[src/rtl/core_pkg.sv]
// Shared types and constants for the pipeline hazard controller.
//   FWD_*           2-bit forwarding-mux codes driven on fwd_rs1_sel / fwd_rs2_sel
//   hz_state_t      sequencer states
//   shadow_stage_t  one in-flight destination record {vld, rd, wen, is_load}
//   stage_hit()     true when a shadow stage produces the register a source reads
package core_pkg;

    localparam int RIDX_W = 5;

    localparam logic [1:0] FWD_RF  = 2'b00;
    localparam logic [1:0] FWD_EX  = 2'b01;
    localparam logic [1:0] FWD_MEM = 2'b10;
    localparam logic [1:0] FWD_WB  = 2'b11;

    typedef enum logic [1:0] {
        RUN        = 2'd0,
        LOAD_STALL = 2'd1,
        MEM_WAIT   = 2'd2,
        FLUSH      = 2'd3
    } hz_state_t;

    typedef struct packed {
        logic              vld;
        logic [RIDX_W-1:0] rd;
        logic              wen;
        logic              is_load;
    } shadow_stage_t;

    // x0 is hard-wired zero, so a write to it never creates a dependency.
    function automatic logic stage_hit(shadow_stage_t s, logic [RIDX_W-1:0] rs, logic use_rs);
        return s.vld & s.wen & (s.rd != '0) & (s.rd == rs) & use_rs;
    endfunction

endpackage

[src/rtl/hz_fwd_sel.sv]
// Forwarding priority select for one source operand.
//   ex_s/mem_s/wb_s  shadow records of the instructions in EX, MEM and WB
//   rs, use_rs       source index read by the ID instruction and its read enable
//   sel              mux code: EX > MEM > WB, else register file
//   ex_load_hit      the youngest producer is a load still in EX (load-use hazard)
module hz_fwd_sel
    import core_pkg::*;
(
    input  shadow_stage_t     ex_s,
    input  shadow_stage_t     mem_s,
    input  shadow_stage_t     wb_s,
    input  logic [RIDX_W-1:0] rs,
    input  logic              use_rs,
    output logic [1:0]        sel,
    output logic              ex_load_hit
);

    logic ex_hit;
    logic mem_hit;
    logic wb_hit;

    always_comb begin
        ex_hit      = stage_hit(ex_s, rs, use_rs);
        mem_hit     = stage_hit(mem_s, rs, use_rs);
        wb_hit      = stage_hit(wb_s, rs, use_rs);
        ex_load_hit = ex_hit & ex_s.is_load;
        sel         = FWD_RF;
        // A load in EX has no data yet; the ID instruction is stalled, so the
        // mux value is irrelevant and older stages must not be picked either.
        if (ex_hit) begin
            sel = ex_s.is_load ? FWD_RF : FWD_EX;
        end else if (mem_hit) begin
            sel = FWD_MEM;
        end else if (wb_hit) begin
            sel = FWD_WB;
        end
    end

endmodule

[src/rtl/pipe_hazard_ctl.sv]
// Pipeline sequencer for the 5-stage core, sitting beside ID.
// Tracks destinations in flight (EX/MEM/WB shadow), selects operand forwarding,
// inserts load-use bubbles, freezes on memory back-pressure and squashes IF/ID on redirect.
//   clk, rst                 clock (rising edge), asynchronous active-low reset
//   id_*                     decoded fields of the instruction currently in ID
//   ex_redirect              taken branch/jump resolved in EX this cycle
//   mem_busy                 data memory not ready, whole pipe holds
//   stall_if, stall_id       hold PC/IF-ID and hold ID
//   bubble_ex, flush_ifid    load NOP into ID/EX, invalidate IF/ID
//   fwd_rs1_sel, fwd_rs2_sel operand forwarding mux codes
module pipe_hazard_ctl
    import core_pkg::*;
#(
    parameter int REG_W    = RIDX_W,
    parameter int LOAD_LAT = 1
) (
    input  logic             clk,
    input  logic             rst,
    input  logic             id_valid,
    input  logic [REG_W-1:0] id_rs1,
    input  logic [REG_W-1:0] id_rs2,
    input  logic             id_use_rs1,
    input  logic             id_use_rs2,
    input  logic [REG_W-1:0] id_rd,
    input  logic             id_wen,
    input  logic             id_is_load,
    input  logic             ex_redirect,
    input  logic             mem_busy,
    output logic             stall_if,
    output logic             stall_id,
    output logic             bubble_ex,
    output logic             flush_ifid,
    output logic [1:0]       fwd_rs1_sel,
    output logic [1:0]       fwd_rs2_sel
);

    localparam int CNT_W = 2;

    hz_state_t     state, state_d;
    logic [CNT_W-1:0] cnt, cnt_d;
    logic          redirect_pend, pend_d;
    logic          resume_ls, resume_ls_d;
    shadow_stage_t ex_q, mem_q, wb_q;
    shadow_stage_t id_stage;
    logic          ld_hit1, ld_hit2;
    logic          load_use;

    hz_fwd_sel u_fwd_rs1 (
        .ex_s        (ex_q),
        .mem_s       (mem_q),
        .wb_s        (wb_q),
        .rs          (id_rs1),
        .use_rs      (id_use_rs1),
        .sel         (fwd_rs1_sel),
        .ex_load_hit (ld_hit1)
    );

    hz_fwd_sel u_fwd_rs2 (
        .ex_s        (ex_q),
        .mem_s       (mem_q),
        .wb_s        (wb_q),
        .rs          (id_rs2),
        .use_rs      (id_use_rs2),
        .sel         (fwd_rs2_sel),
        .ex_load_hit (ld_hit2)
    );

    assign load_use = id_valid & (ld_hit1 | ld_hit2);

    // cnt holds the bubbles still owed after the current cycle. The detection
    // cycle in RUN is already the first bubble, so LOAD_STALL is only entered
    // when LOAD_LAT > 1 and leaves once its last owed bubble has been issued.
    always_comb begin
        state_d     = state;
        cnt_d       = cnt;
        pend_d      = redirect_pend;
        resume_ls_d = resume_ls;
        stall_if    = 1'b0;
        stall_id    = 1'b0;
        bubble_ex   = 1'b0;
        flush_ifid  = 1'b0;
        unique case (state)
            RUN: begin
                if (mem_busy) begin
                    stall_if    = 1'b1;
                    stall_id    = 1'b1;
                    resume_ls_d = 1'b0;
                    pend_d      = ex_redirect;
                    state_d     = MEM_WAIT;
                end else if (ex_redirect) begin
                    // The redirect cycle is itself the flush; the squashed ID
                    // instruction never starts a bubble count.
                    flush_ifid = 1'b1;
                    bubble_ex  = 1'b1;
                end else if (load_use) begin
                    stall_if  = 1'b1;
                    stall_id  = 1'b1;
                    bubble_ex = 1'b1;
                    if (LOAD_LAT > 1) begin
                        cnt_d   = CNT_W'(LOAD_LAT - 1);
                        state_d = LOAD_STALL;
                    end
                end
            end
            LOAD_STALL: begin
                stall_if = 1'b1;
                stall_id = 1'b1;
                if (mem_busy) begin
                    // Frozen pipe: no bubble issued, count paused.
                    resume_ls_d = 1'b1;
                    pend_d      = ex_redirect;
                    state_d     = MEM_WAIT;
                end else begin
                    bubble_ex = 1'b1;
                    cnt_d     = cnt - 2'd1;
                    if (cnt == 2'd1) begin
                        state_d = RUN;
                    end
                end
            end
            MEM_WAIT: begin
                stall_if = 1'b1;
                stall_id = 1'b1;
                pend_d   = redirect_pend | ex_redirect;
                if (!mem_busy) begin
                    if (redirect_pend | ex_redirect) begin
                        state_d = FLUSH;
                    end else if (resume_ls) begin
                        state_d = LOAD_STALL;
                    end else begin
                        state_d = RUN;
                    end
                end
            end
            FLUSH: begin
                flush_ifid = 1'b1;
                bubble_ex  = 1'b1;
                pend_d     = 1'b0;
                cnt_d      = '0;
                state_d    = RUN;
            end
            default: state_d = RUN;
        endcase
    end

    always_comb begin
        id_stage.vld     = id_valid & ~bubble_ex & ~flush_ifid;
        id_stage.rd      = id_rd;
        id_stage.wen     = id_wen;
        id_stage.is_load = id_is_load;
    end

    always_ff @(posedge clk or negedge rst) begin
        if (!rst) begin
            state         <= RUN;
            cnt           <= '0;
            redirect_pend <= 1'b0;
            resume_ls     <= 1'b0;
        end else begin
            state         <= state_d;
            cnt           <= cnt_d;
            redirect_pend <= pend_d;
            resume_ls     <= resume_ls_d;
        end
    end

    // ID -> EX -> MEM -> WB shadow boundary
    always_ff @(posedge clk or negedge rst) begin
        if (!rst) begin
            ex_q  <= '0;
            mem_q <= '0;
            wb_q  <= '0;
        end else if (mem_busy || (stall_id && !bubble_ex)) begin
            // Whole pipe frozen (back-pressure, or the release cycle of MEM_WAIT).
            ex_q  <= ex_q;
            mem_q <= mem_q;
            wb_q  <= wb_q;
        end else begin
            ex_q  <= id_stage;
            mem_q <= ex_q;
            wb_q  <= mem_q;
        end
    end

endmodule

[config.mk]
export PLATFORM = asap7
export DESIGN_NAME = pipe_hazard_ctl
export DESIGN_NICKNAME = d
export VERILOG_FILES = /design/src/rtl/core_pkg.sv /design/src/rtl/hz_fwd_sel.sv /design/src/rtl/pipe_hazard_ctl.sv
export SDC_FILE = /design/constraint.sdc
export NUM_CORES = 1
export LEC_CHECK = 0
export BUFFER_PORTS_ARGS = -buffer_cell BUFx4_ASAP7_75t_R
export CORE_ASPECT_RATIO = 0.6
export CORE_UTILIZATION = 40
export CORNER = TC
export DETAILED_ROUTE_END_ITERATION = 12
export GPL_TIMING_DRIVEN = 0
export PLACE_DENSITY = 0.64
export SYNTH_ARGS = -nofsm -noshare
export SYNTH_HDL_FRONTEND = slang
export SYNTH_SLANG_ARGS = --single-unit
[constraint.sdc]
# times in ps, capacitances in fF
create_clock -name clk -period 300 [get_ports clk]
set_input_delay 45 -clock clk [delete_from_list [all_inputs] [get_ports clk]]
set_output_delay 45 -clock clk [all_outputs]
set_load 1 [all_outputs]
==> out/metrics.yaml <==
synthFlopType: "DFFASRHQNx1"
synth_area_per_cell_um2: 0.1504
ir_drop_mv: 8.388
antennaDiodeCount: 0
placementRows: 23
drt-pass1-iter-count: 2
cpMaxStageDelayCell: "DFFASRHQNx1"
dieWidth_um: 12.59
synthTopCellsByArea: "DFFASRHQNx1, XNOR2x2, AOI21x1"
clk_path_buf_depth: 2
tightest_slew_ps: 77.11
power.density_mw_per_mm2: 20230
insertion_delay_ps: 54
wl_per_cell_um: 1.847
root_buffer: "BUFx2"
dpl.hpwl_um: 419.2
fin_crit_ps: 389.8
critPathMaxFanout: 4
drive_gt1_share_pct: 42.35
drt_iter0_drc: 38
setup_tns_ps: -536.7
maxSlewViolCount: 0
post_dp_cell_area_um2: 32.53
core_um2: 65.39
setup_viol: 7
post-route-period-util_pct: 129.9
path_buf_inv: 2
final_cell_mix: "DFFASRHQNx1, TIEHIx1, BUFx4"
hp-class: "input port to async pin"
cpPeakStageDelay_ps: 81
postLayoutCoreUtil_pct: 52.58
grt_pass1_vias: 1840
grt_max_degree: 29
fin_area_um2: 34.38
violations: "setup timing"
synth_top_area_share_pct: 39.42
grt_pass1_wl_um: 902
area_growth_pct: 27.67
start_util_pct: 41.18
synth_area_leader_cell: "DFFASRHQNx1"
drt-total-wl_um: 556
num_vias: 1951
comb_power_share_pct: 57.9
slew_headroom_pct: 75.90
clock-skew-final_ps: 4.561
die_area_um2: 105.2
p_clk_share_pct: 6.8
netlist_area_um2: 26.93
status: "finished, violations left"
max_freq_mhz: 2565
cts_tree: "built"
cts_num_sinks: 28
nets: 280
yosysUniqueCellTypes: 27
hold_violations: 0
rsz0062_at_grt: "true"
cap_viol_max_count: 0
cp-start-kind: "register"
drcViolationCount: 0
end_kind: "output pin"
seq_power_share_pct: 35.3
setup_ws_ps: -89.84
ys_ff_latch: 28
die_h_um: 8.355
p_int_mw: 0.4315
numPortBuffers: 30
crit_type: "register to output pin"
crit_top_cell: "OR4x1"
track_usage_pct: 6.823
crit_chain: "XNOR2x2, OR4x1, OR4x1, AO21x2, AOI21x1, BUFx3, BUFx6f"
yosysSeqAreaShare_pct: 39.42
vias_per_cell: 6.482
p_sw_share_pct: 37.96
cts_made_buffers: 3
htree_levels: 1
grt_overflow: 0
gp_congestion: 0.5117
synth_cells: 179
p_sw_mw: 0.2640
ys_async_sr_fraction_pct: 100.0
critPathArrivalTime_ps: 345
pin_count: 32
cp_top_family: "simple AND/OR/NAND/NOR gates"
power.leakage_nw: 24.56
crit_required_ps: 255
ant_nets: 0
clkTransAtPathRegs_ps: 51
yosys_warnings: 1
==> stage by stage <==
step           hold slack [ps]  std cells  setup slack, ps  total power, mW
6_report                 4.520        301           -89.84           0.6956
5_1_grt                  3.490        301           -100.4           0.7225
4_1_cts                  6.962        300           -94.78           0.6933
3_5_place_dp             61.02        282           -42.75           0.6091
3_3_place_gp             60.47        282           -43.83           0.6059
2_1_floorplan            23.84        206           -7.615           0.5417
==> cell usage after synthesis (2+ instances only) <==
cell and number:
AOI211x1 2, XNOR2x2 12, XOR2x2 11, DFFASRHQNx1 28, NAND2x1 6, AO21x1 17, NOR2x1 8, XNOR2x1 7
AND4x1 5, AND2x2 18, OR3x1 3, AND3x1 3, AOI21x1 16, BUFx2 7, OA21x2 5, INVx1 12
OR4x1 7, AND5x1 3
==> state kept, by name, indices dropped and copies added (netlist names) <==
name / count
cnt: 2
ex_q: 8
mem_q: 7
redirect_pend: 1
resume_ls: 1
state: 2
wb_q: 7
==> timing repair <==
action                                  CTS  global route
resized for setup                        10             2
endpoints found under the hold margin    28             0
endpoints found under the setup margin    7             8
hold buffers                              1             0
cloned                                    0             0
setup buffers                            13             1
pin swaps                                 8             3
==> metal layers <==
layer	vias to the layer above	share of wire (%)	wire length [µm]	GRT usage (%)
M1	726	-	-	-
M2	1104	47	262	18.01
M3	105	42	232	11.84
M4	16	8.1	45	2.042
M5	0	2.9	16	1.563
M6	0	0	0	0
M7	-	0	0	0
==> layout make-up <==
| cell class | count | area [µm²] |
|---|---|---|
| plain buffers | 7 | 0.5395 |
| clock buffers | 3 | 0.2187 |
| clock inverters | 1 | 0.07290 |
| fillers | 378 | 31.01 |
| inverters | 12 | 0.5395 |
| multi-input cells | 131 | 15.27 |
| flip-flops and latches | 28 | 10.61 |
| well taps | 46 | 1.341 |
| tie cells | 28 | 1.225 |
| repair buffers | 45 | 4.564 |
==> logic make-up (layout without fill, tap and decap cells) <==
kind of cell | after synthesis | count (layout) | synth area share, %
flip-flops | 28 | 28 | 39.42
AND/OR/NAND/NOR | 56 | 56 | 19.71
AO/OA/AOI/OAI | 45 | 45 | 18.62
buffers and inverters | 19 | 68 | 3.844
other | 1 | 28 | 0.1624
XOR/XNOR | 30 | 30 | 18.25
==> power groups by stage <==
stage	combinational [mW]	clock (mW)	sequential [mW]
final	0.402	0.0475	0.246
after CTS	0.398	0.0491	0.246
after floorplan	0.285	0	0.257
after global placement	0.335	0	0.270
after detailed placement	0.338	0	0.271
after global routing	0.421	0.0515	0.250
==> final timing paths <==
kind / slack, ps / cells past startpoint / from / to
min in group clk: 9 / 2 / id_rd[4] / ex_q[6]$_DFFE_PN0N_
max in group asynchronous: 264 / 2 / rst / resume_ls$_DFFE_PN0P_
hold / removal: 5 / 2 / rst / wb_q[7]$_DFFE_PN0N_
setup reg to reg: 31 / 5 / ex_q[3]$_DFFE_PN0N_ / ex_q[7]$_DFFE_PN0N_
hold reg to reg: 59 / 1 / ex_q[1]$_DFFE_PN0N_ / mem_q[1]$_DFFE_PN0N_
setup / recovery: -90 / 7 / ex_q[3]$_DFFE_PN0N_ / stall_if
No activity file was read; power rests on OpenSTA's default activity.
